File: config.mk
export PLATFORM = ihp-sg13g2
export DESIGN_NAME = ascii_num_tokenizer
export DESIGN_NICKNAME = d
export VERILOG_FILES = /design/src/rtl/ascii_num_tokenizer.sv
export SDC_FILE = /design/constraint.sdc
export NUM_CORES = 1
export LEC_CHECK = 0
export ABC_CLOCK_PERIOD_IN_PS = 2350
export BUFFER_PORTS_ARGS = -buffer_cell sg13g2_buf_2
export CAP_MARGIN = 5
export CELL_PAD_IN_SITES_DETAIL_PLACEMENT = 1
export CELL_PAD_IN_SITES_GLOBAL_PLACEMENT = 2
export CORE_ASPECT_RATIO = 0.75
export CORE_MARGIN = 20
export CORE_UTILIZATION = 39
export CTS_CLUSTER_DIAMETER = 200
export DETAILED_ROUTE_END_ITERATION = 12
export GPL_ROUTABILITY_DRIVEN = 0
export MAX_ROUTING_LAYER = Metal4
export PLACE_DENSITY = 0.84
export SYNTH_ARGS = -nofsm -noshare
export SYNTH_HDL_FRONTEND = slang
export SYNTH_SLANG_ARGS = --single-unit
File: constraint.sdc
create_clock -name clk -period 2.35 [get_ports clk]
set_input_delay 0.47 -clock clk [delete_from_list [all_inputs] [get_ports clk]]
set_output_delay 0.47 -clock clk [all_outputs]
set_load 0.1 [all_outputs]
File: src/rtl/ascii_num_tokenizer.sv
// Splits an ASCII byte stream into signed decimal tokens, drives the ASCII-to-int32 converter
// for each token and hands the converted value downstream over valid/ready.
module ascii_num_tokenizer #(
    parameter int unsigned COUNT_W    = 16,
    parameter int unsigned MAX_DIGITS = 10
) (
    input  logic               clk,
    input  logic               rst_n,
    input  logic [7:0]         rx_data,
    input  logic               rx_valid,
    output logic               rx_ready,
    output logic               cvt_start,
    output logic [7:0]         cvt_char,
    output logic               cvt_char_valid,
    output logic               cvt_num_end,
    input  logic [31:0]        cvt_result,
    input  logic               cvt_result_valid,
    output logic [31:0]        num_out,
    output logic               num_valid,
    input  logic               num_ready,
    output logic               line_done,
    output logic [COUNT_W-1:0] line_count,
    output logic               err_char,
    output logic               err_overflow
);

    localparam int unsigned DCNT_W = $clog2(MAX_DIGITS + 2);
    localparam logic [DCNT_W-1:0] MaxDigits = DCNT_W'(MAX_DIGITS);

    typedef enum logic [2:0] {StIdle, StStart, StFirst, StFeed, StWait, StPush} state_e;

    state_e              state_q, state_d;
    logic [7:0]          pending_q, pending_d;
    logic [DCNT_W-1:0]   dcnt_q, dcnt_d;
    logic                term_q, term_d;
    logic [COUNT_W-1:0]  tok_q, tok_d, line_q, line_d, tok_inc;
    logic [31:0]         num_q, num_d;
    logic                accept, in_digit, in_minus, in_sep, in_term;

    function automatic logic is_digit(input logic [7:0] c);
        return (c >= 8'h30) && (c <= 8'h39);
    endfunction

    assign rx_ready   = (state_q == StIdle) || (state_q == StFeed);
    assign accept     = rx_valid && rx_ready;
    assign in_digit   = is_digit(rx_data);
    assign in_minus   = (rx_data == 8'h2D);
    assign in_sep     = (rx_data == 8'h20) || (rx_data == 8'h2C);
    assign in_term    = (rx_data == 8'h0D) || (rx_data == 8'h0A);
    assign tok_inc    = (tok_q == '1) ? tok_q : tok_q + 1'b1;
    assign num_out    = num_q;
    assign num_valid  = (state_q == StPush);
    // line_d only differs from line_q in the line_done cycle, so this is valid with the pulse
    assign line_count = line_d;

    always_comb begin
        state_d        = state_q;
        pending_d      = pending_q;
        dcnt_d         = dcnt_q;
        term_d         = term_q;
        tok_d          = tok_q;
        line_d         = line_q;
        num_d          = num_q;
        cvt_start      = 1'b0;
        cvt_char       = 8'h00;
        cvt_char_valid = 1'b0;
        cvt_num_end    = 1'b0;
        line_done      = 1'b0;
        err_char       = 1'b0;
        err_overflow   = 1'b0;
        unique case (state_q)
            StIdle: begin
                if (accept) begin
                    if (in_digit || in_minus) begin
                        pending_d = rx_data;
                        state_d   = StStart;
                    end else if (in_term) begin
                        if (tok_q != '0) begin
                            line_done = 1'b1;
                            line_d    = tok_q;
                            tok_d     = '0;
                        end
                    end else if (!in_sep) begin
                        err_char = 1'b1;
                    end
                end
            end
            StStart: begin
                cvt_start = 1'b1;
                state_d   = StFirst;
            end
            StFirst: begin
                cvt_char       = pending_q;
                cvt_char_valid = 1'b1;
                dcnt_d         = is_digit(pending_q) ? DCNT_W'(1) : '0;
                state_d        = StFeed;
            end
            StFeed: begin
                cvt_char = rx_data;
                if (accept) begin
                    if (in_digit) begin
                        cvt_char_valid = 1'b1;
                        // Counter parks at MAX_DIGITS+1 so the overflow pulse fires once per token
                        if (dcnt_q <= MaxDigits) dcnt_d = dcnt_q + 1'b1;
                        if (dcnt_q == MaxDigits) err_overflow = 1'b1;
                    end else if (in_sep || in_term) begin
                        cvt_num_end = 1'b1;
                        term_d      = in_term;
                        state_d     = StWait;
                    end else begin
                        err_char = 1'b1;
                    end
                end
            end
            StWait: begin
                if (cvt_result_valid) begin
                    num_d   = cvt_result;
                    state_d = StPush;
                end
            end
            StPush: begin
                if (num_ready) begin
                    if (term_q) begin
                        line_done = 1'b1;
                        line_d    = tok_inc;
                        tok_d     = '0;
                    end else begin
                        tok_d = tok_inc;
                    end
                    state_d = StIdle;
                end
            end
            default: state_d = StIdle;
        endcase
    end

    always_ff @(posedge clk or negedge rst_n) begin
        if (!rst_n) begin
            state_q   <= StIdle;
            pending_q <= '0;
            dcnt_q    <= '0;
            term_q    <= 1'b0;
            tok_q     <= '0;
            line_q    <= '0;
            num_q     <= '0;
        end else begin
            state_q   <= state_d;
            pending_q <= pending_d;
            dcnt_q    <= dcnt_d;
            term_q    <= term_d;
            tok_q     <= tok_d;
            line_q    <= line_d;
            num_q     <= num_d;
        end
    end

endmodule

# After elaboration in Yosys (flattened, before gate mapping)
# Cells that the tools add are included.
[totals] reg_bits=80 elab_cells=113 input_bits=45
[classes] n_eq_ne=24 reduce_logical=18 add_sub_neg=2 mux=56 n_lt_le_gt_ge=5 bitwise_logic=1
[ops] op="16-bit two-way mux" n=13
[ops] op="16-bit case mux with 2 select lines" n=2
[ops] op="1-bit two-way mux" n=25
[ops] op="8-bit by 6-bit == test with 1-bit output (second input constant)" n=3
[ops] op="3-bit two-way mux" n=7
[ops] op="3-bit case mux with 6 select lines" n=1
[ops] op="16-bit by 1-bit adder with 16-bit output (second input constant)" n=1
[ops] op="16-bit == test (second input constant)" n=1
[ops] op="8-bit by 4-bit == test with 1-bit output (second input constant)" n=2
[ops] op="8-bit by 6-bit >= comparator with 1-bit output (second input constant)" n=2
[ops] op="8-bit by 6-bit <= comparator with 1-bit output (second input constant)" n=2
[ops] op="8-bit case mux with 2 select lines" n=1
[ops] op="16-bit nonzero test" n=1
[ops] op="2-bit inequality test (second input constant)" n=7
[ops] op="4-bit two-way mux" n=3
[ops] op="2-bit by 1-bit inequality test with 1-bit output (second input constant)" n=5
[ops] op="4-bit case mux with 2 select lines" n=1
[ops] op="4-bit AND reduction" n=2
[ops] op="7-bit AND reduction" n=1
[ops] op="3-bit by 2-bit == test with 1-bit output (second input constant)" n=2
[ops] op="3-bit == test (second input constant)" n=2
[ops] op="1-bit case mux with 2 select lines" n=3
[ops] op="6-bit AND reduction" n=1
[ops] op="1-bit logical OR" n=5
[ops] op="other kinds (10)" n=13

# Logic depth before layout (Yosys ltp)
# Gate-level depths: netlist (run 1).
[logic_depth] ltp_word=7 mapped_depth=9

# Least setup slack after synthesis (run 1)
# No wires, ideal clock.
[synth_timing] kind="register to output" from="register state_q[0]" to="output port err_char" arrival_time_ns=2.632 t_required_ns=1.880 path_stages_with_launch=7 slack_ns=-0.752 path_cell_list="dfrbpq_1 > buf_4 > buf_1 > nor2b_1 > nor3_1 > nand3_1 > nor3_1"
[synth_between] elab_chain_len=5 word_cells_on_any_way=7 cone_classes="1 x eq/ne; 3 x mux; 3 x reduce/logical"
[synth_rtl] item="from (decl)" line="32" rtl="state_e state_q, state_d;"
[synth_rtl] item="from (signal assigned)" line="139" rtl="state_q <= StIdle;"
[synth_rtl] item="from (signal assigned)" line="147" rtl="state_q <= state_d;"
[synth_rtl] item="3-bit by 2-bit == test with 1-bit output / 3-bit zero test (equally long branches)" line="44" rtl="assign rx_ready = (state_q == StIdle) || (state_q == StFeed);"
[synth_rtl] item="1-bit logical OR *" line="44"
[synth_rtl] item="named net rx_ready" line="11" rtl="output logic rx_ready,"
[synth_rtl] item="1-bit logical AND *" line="45" rtl="assign accept = rx_valid && rx_ready;"
[synth_rtl] item="1-bit two-way mux (on tied branches)" line="100, 73"
[synth_rtl] item="1-bit case mux with 2 select lines *" line="71" rtl="unique case (state_q)"
[synth_rtl] item="to (decl)" line="23" rtl="output logic err_char,"
# The timed path passes the listed nets; every way through them passes the cells marked *.

# Final worst setup path (run 1)
[layout_timing] from="register tok_q[2]" to="output port line_count[3]"
[layout_between] elab_chain_len=6 word_cells_on_any_way=11 cone_classes="1 x add/sub; 1 x eq/ne; 8 x mux; 1 x reduce/logical"
[layout_rtl] item="from (decl)" line="36" rtl="logic [COUNT_W-1:0] tok_q, tok_d, line_q, line_d, tok_inc;"
[layout_rtl] item="from (signal assigned)" line="151" rtl="tok_q <= tok_d;"
[layout_rtl] item="branches (longest 5 deep; another with 16-bit by 1-bit adder with 16-bit output)"
[layout_rtl] item="16-bit case mux with 2 select lines *" line="71"
[layout_rtl] item="to (decl)" line="22" rtl="output logic [COUNT_W-1:0] line_count,"
# Mark *: on every way between the ends.

==> reports/metrics.yaml, run 1 <==
clock_network:
  cts_max_path_buffers: 2
  tritoncts: "done"
  cts_sinks: 80
  cts_inserted_buffers: 17
  root_buffer: "buf_8"
  insertion_delay_ps: 300
  path_clk_slew_ps: 30
  cts_htree_levels: 4
floorplanning:
  die-area_um2: 34900
  num_rows: 32
  chipHeight_um: 167
  fp.dieW_um: 209
  pin_count: 109
  initial_core_util_pct: 41.0
  core_um2: 20400
  well_tap_count: 0
sta:
  slew_headroom_pct: 86.3
  period_needed_ps: 2340
  skew_ps: 10.4
  drv_fanout: 1
  slew_viol_final: 0
  setup_viol: 0
  max_freq_mhz: 428
  rsz0062_at_grt: "true"
  report.final.hold_viol_count: 0
  fin_crit_sh_pct: 99.5
  worst-slew-pin-transition_ps: 343
yosys:
  yosysSeqAreaShare_pct: 46.8
  synth_xor_area_share_pct: 0.173
  synth_top_area_share_pct: 46.8
  synthTopCellsByArea: "dfrbpq_1, mux2_1, o21ai_1"
  synthCells: 505
  yosysTopAreaCell: "dfrbpq_1"
  synth_compound_area_share_pct: 17.5
  synthTopCellsByCount: "dfrbpq_1, o21ai_1, mux2_1"
  yosysWarningCount: 1
  syn_avg_cell_area_um2: 16.6
  syn_nets: 550
  synthMuxAreaShare_pct: 8.45
  ys.flop_type: "dfrbpq_1"
  ys_ff_latch: 80
  synth_comb_area_leader: "simple AND/OR/NAND/NOR gates"
  synth_cell_types: 34
  synthSimpleGateAreaFrac_pct: 19.2
  syn_area_um2: 8370
  synth_most_common_cell: "dfrbpq_1"
route:
  drt_wl_total_um: 22200
  wl_per_cell_um: 34.3
  drt_iter0_markers: 279
  firstDrtPassIters: 4
  num_vias: 4328
  drc: 0
  metal3_length_um: 10600
  wl_metal2_um: 11000
  vias_per_cell: 6.68
  wl_metal4_um: 653
  ant_nets: 0
status:
  status: "finished, violations left"
  violations: "max-fanout violations"
final_layout:
  drive_gt1_share_pct: 22.5
  final_cells: 648
  multi_input_area_um2: 3820
  syn_to_final_growth_pct: 28.2
  n_antenna_cell: 0
  nFillCells: 1362
  post-route-util_pct: 52.5
  fin_nets: 695
  postLayoutCellArea_um2: 10700
  seq_area_um2: 3920
critical_path:
  worstPathMaxFanout: 8
  crit_type: "flop to output pin"
  cpMaxStageDelayCell: "dfrbpq_1"
  end_kind: "output pin"
  cp.arrival_ps: 1870
  cp_top_family: "buffers and inverters"
  crit_chain: "nand4_1, buf_2, nor3_1, buf_1, buf_2, a221oi_1, o21ai_1, a21o_1, buf_16"
  timing.rr.start: "state_q[2]"
  critPathLaunchType: "flop"
  cp_num_buf_inv: 4
  crit_top_cell: "buf_2"
  cp_slowest_stage_delay_ps: 270
  setup.worst_path.start: "tok_q[2]"
  cp.required_ps: 1880
placed_design:
  place_hpwl_um: 17500
  place.port_buffers: 108
  placed_cells: 627
  placed_cell_area_um2: 9930
grt:
  antenna_found_initial: 0
  overflow: 0
  grt_pass1_vias: 4634
  grt.total_usage_pct: 11.8
  grt_max_degree: 17
  grt_pass1_wl_um: 34000
pwr:
  p_total_w: 0.00364
  peakVddDrop_uv: 10800
  p_leak_nw: 627
  p_per_area_nw_per_um2: 339
worst_hold_path:
  min_from: "pending_q[6]"
  hold_class: "flop to flop"
run:
  maxCapViolations: 0
-- stage by stage --
stage | hold slack, ps | setup slack (ps) | TNS, ps
final | 290 | 12.7 | 0
after global routing | 305 | -85.4 | -400
after CTS | 295 | 23.0 | 0
after detailed placement | 288 | 107 | 0
after global placement | 285 | 142 | 0
after floorplan | 268 | -364 | -380
-- worst paths after layout --
check | cells past startpoint | end | slack [ps]
worst max-delay path | 9 | line_count[3] | 10
worst min-delay path | 1 | pending_q[6] | 290
worst max register to register | 8 | tok_q[14] | 630
worst min register to register | 1 | pending_q[6] | 290
max in group asynchronous | 4 | num_out[4] | 1290
min in group asynchronous | 1 | line_q[5] | 420
-- registers in the layout (all words and copies together) (netlist names) --
signal and flops:
num_out 32, line_q 16, tok_q 16, pending_q 8, dcnt_q 4, state_q 3, term_q 1
-- per-layer routing --
layer   GRT usage, %  vias up  share of wire [%]
Metal1             -     2144                  -
Metal2          20.5     2081                 49
Metal3          14.3      103                 48
Metal4             0        0                2.9
Metal5             -        -                  0
-- kinds of logic after synthesis --
group,after synthesis
compound gates,140
mux,39
simple gates,167
buf+inv,78
xor+xnor,1
flops,80
-- cell usage in the layout (no fill, tap or decap), types with 3 or more instances in the layout --
| cell type | netlist | layout |
|---|---|---|
| nand2b_1 | 9 | 9 |
| a221oi_1 | 7 | 7 |
| buf_1 | 24 | 61 |
| o21ai_1 | 49 | 49 |
| dfrbpq_1 | 80 | 80 |
| nand3_1 | 16 | 16 |
| nor2_2 | 3 | 4 |
| a21oi_1 | 28 | 28 |
| and3_1 | 6 | 6 |
| nand3b_1 | 4 | 4 |
| nor2_1 | 19 | 18 |
| mux2_1 | 39 | 39 |
| and4_1 | 3 | 3 |
| buf_4 | 10 | 3 |
| or2_1 | 4 | 3 |
| nor4_1 | 10 | 9 |
| nor3_1 | 9 | 8 |
| nor2b_1 | 10 | 10 |
| nand4_1 | 15 | 15 |
| nand2_1 | 34 | 34 |
| and2_1 | 11 | 11 |
| a22oi_1 | 26 | 26 |
| buf_16 | 0 | 32 |
| nor4_2 | 3 | 4 |
| a21o_1 | 28 | 28 |
| inv_1 | 29 | 29 |
| or3_1 | 7 | 7 |
| buf_2 | 12 | 94 |
-- where the power goes --
part           internal, W  switching [W]
logic             0.000101       0.000183
registers          0.00187      0.0000312
clock network      0.00102       0.000438
total              0.00298       0.000652
-- timing repair --
action                     in CTS  in global routing
gates cloned                    0                  0
setup buffers                   3                  1
gates resized for setup         2                  3
setup endpoints to repair       7                 14
pin swaps                       1                  2
hold endpoints to repair        0                  0
hold buffers                    0                  0
-- layout make-up --
class,instances,area share [%]
clock buffer,17,6.98
inverter,29,1.47
multi-input combinational,347,35.6
sequential,80,36.5
timing repair buffer,175,19.5
Power figures use the tool's default switching activity.
==> inputs of run 2 (changes only) <==
Settings changed: CORE_UTILIZATION 39 to 40, CTS_BUF_LIST set to sg13g2_buf_4 sg13g2_buf_8, PLACE_DENSITY 0.84 to 0.86, REMOVE_ABC_BUFFERS set to 1.
==> run 2 against run 1 <==
- the run still ends with max-fanout violations unresolved
- maximum frequency up 3.4%
- count of clock-buffer cells in the layout unchanged
- hold slack better by 11 ps
- via count down 0.12%
- non-clock buffer count up 1
- cell count up 0.15%
- largest cell class unchanged
==> reports/metrics.yaml, run 2 (synthesized netlist as in run 1, its figures left out) <==
critical_path:
  end_kind: "output pin"
  crit_type: "flop to output pin"
  cp.required_ps: 1880
  timing.rr.start: "tok_q[1]"
  worstPathMaxFanout: 8
  critPathLaunchType: "flop"
  cp.arrival_ps: 1790
  r2r-end: "line_q[10]"
  reg2reg_setup_slack_ps: 770
  reg2regPathDepth: 6
grt:
  metal2_usage_pct: 18.6
  use_metal4_pct: 0
  grt.total_usage_pct: 11.8
  grt.busiest_layer: "Metal2"
  overflow: 0
  antenna_found_initial: 0
  grt_max_degree: 17
  grt_pass1_vias: 4637
  grt_pass1_wl_um: 32800
  gr-usage-metal3_pct: 15.6
worst_hold_path:
  hold_depth: 1
  whs_endpoint: "pending_q[7]"
  min_from: "pending_q[7]"
  hold_class: "flop to flop"
route:
  drc: 0
  wl_metal4_um: 348
  wl_metal2_um: 9890
  ant_nets: 0
  metal3_length_um: 11400
  drt_wl_total_um: 21700
  vias_per_cell: 6.66
  wl_per_cell_um: 33.4
  firstDrtPassIters: 4
  drt_iter0_markers: 166
  num_vias: 4323
floorplanning:
  fp.dieW_um: 207
  die-area_um2: 34200
  pin_count: 109
  well_tap_count: 0
  chipHeight_um: 165
  core_um2: 20100
  initial_core_util_pct: 41.6
  num_rows: 32
sta:
  report.final.hold_viol_count: 0
  worst-slew-pin-transition_ps: 322
  holdWs_ps: 301
  setup_viol: 0
  period_needed_ps: 2260
  drv_fanout: 1
  layout_setup_ws_ps: 90.5
  slew_viol_final: 0
  slew_headroom_pct: 87.1
  skew_ps: 7.67
  max_freq_mhz: 443
  fin_crit_sh_pct: 96.2
status:
  violations: "max-fanout violations"
  status: "finished, violations left"
pwr:
  p_total_w: 0.00307
  p_per_area_nw_per_um2: 299
  p_leak_nw: 627
  peakVddDrop_uv: 3660
final_layout:
  drive_gt1_share_pct: 21.9
  final_cell_mix: "buf_2, dfrbpq_1, buf_1"
  n_antenna_cell: 0
  syn_to_final_growth_pct: 22.3
  seq_area_um2: 3920
  multi_input_area_um2: 3800
  fin_nets: 696
  layout_commonest_cell: "buf_2"
  largest_reg_flops: 32
  nFillCells: 1350
  post-route-util_pct: 50.8
placed_design:
  place_hpwl_um: 17400
  place.port_buffers: 108
  pre_cts_slack_ps: 122
run:
  maxCapViolations: 0
clock_network:
  cts_sinks: 80
  path_clk_slew_ps: 30
  tritoncts: "done"
  cts_htree_levels: 4
  cts_max_path_buffers: 2
  insertion_delay_ps: 230
  cts_inserted_buffers: 17
  root_buffer: "buf_8"
run 2: cell types whose count changed in the layout (fill, tap and decap cells not counted), moves of 2 or more:
cell,before,now
buf_2,94,98
buf_16,32,13
buf_8,2,17
buf_1,61,63
run 2: report_power, final:
part / switching (W) / total, W / internal, W
Combinational: 0.000181 / 0.000282 / 0.000101
Clock: 0.000363 / 0.000890 / 0.000526
Sequential: 0.0000289 / 0.00189 / 0.00187
Total: 0.000573 / 0.00307 / 0.00249
run 2: how the worst max path moves through the flow:
stage          slack (ps)       start             end
2_1_floorplan        -710  state_q[0]        err_char
3_3_place_gp          140  rx_data[7]   line_count[9]
3_5_place_dp          120  rx_data[7]  line_count[11]
4_1_cts                40    tok_q[1]  line_count[11]
5_1_grt                -6    tok_q[3]  line_count[14]
6_report               90    tok_q[1]  line_count[10]
run 2: through the flow:
step                cell area, um2  setup TNS (ps)  std cells
finish                       10200               0        649
CTS                          10200               0        642
global route                 10200           -5.93        649
global placement              9770               0        625
floorplan                     7870          -11580        456
detailed placement            9770               0        625
run 2: layer usage:
layer | up-vias | part of all wire (%)
Metal5 | - | 0
Metal4 | 0 | 1.6
Metal3 | 68 | 53
Metal2 | 2112 | 46
Metal1 | 2143 | -
run 2: critical path, stage by stage, from the launching register on:
cell      delay [ps]
dfrbpq_2         230
nand4_1          190
buf_2            170
nor4_1           320
a21o_1           190
a21o_1           100
nand3_1          190
buf_16           150
run 2: final cells by class:
cell class | instances | share of cell area, %
Clock buffer | 17 | 3.92
Inverter | 29 | 1.54
Multi-Input combinational cell | 347 | 37.1
Sequential cell | 80 | 38.3
Timing Repair Buffer | 176 | 19.2
run 2: what timing repair did:
action | in CTS | in global routing
setup endpoints to repair | 1 | 9
hold endpoints to repair | 0 | 0
pin swaps | 1 | 3
resized for setup | 0 | 4
setup buffers | 0 | 7
hold buffers | 0 | 0
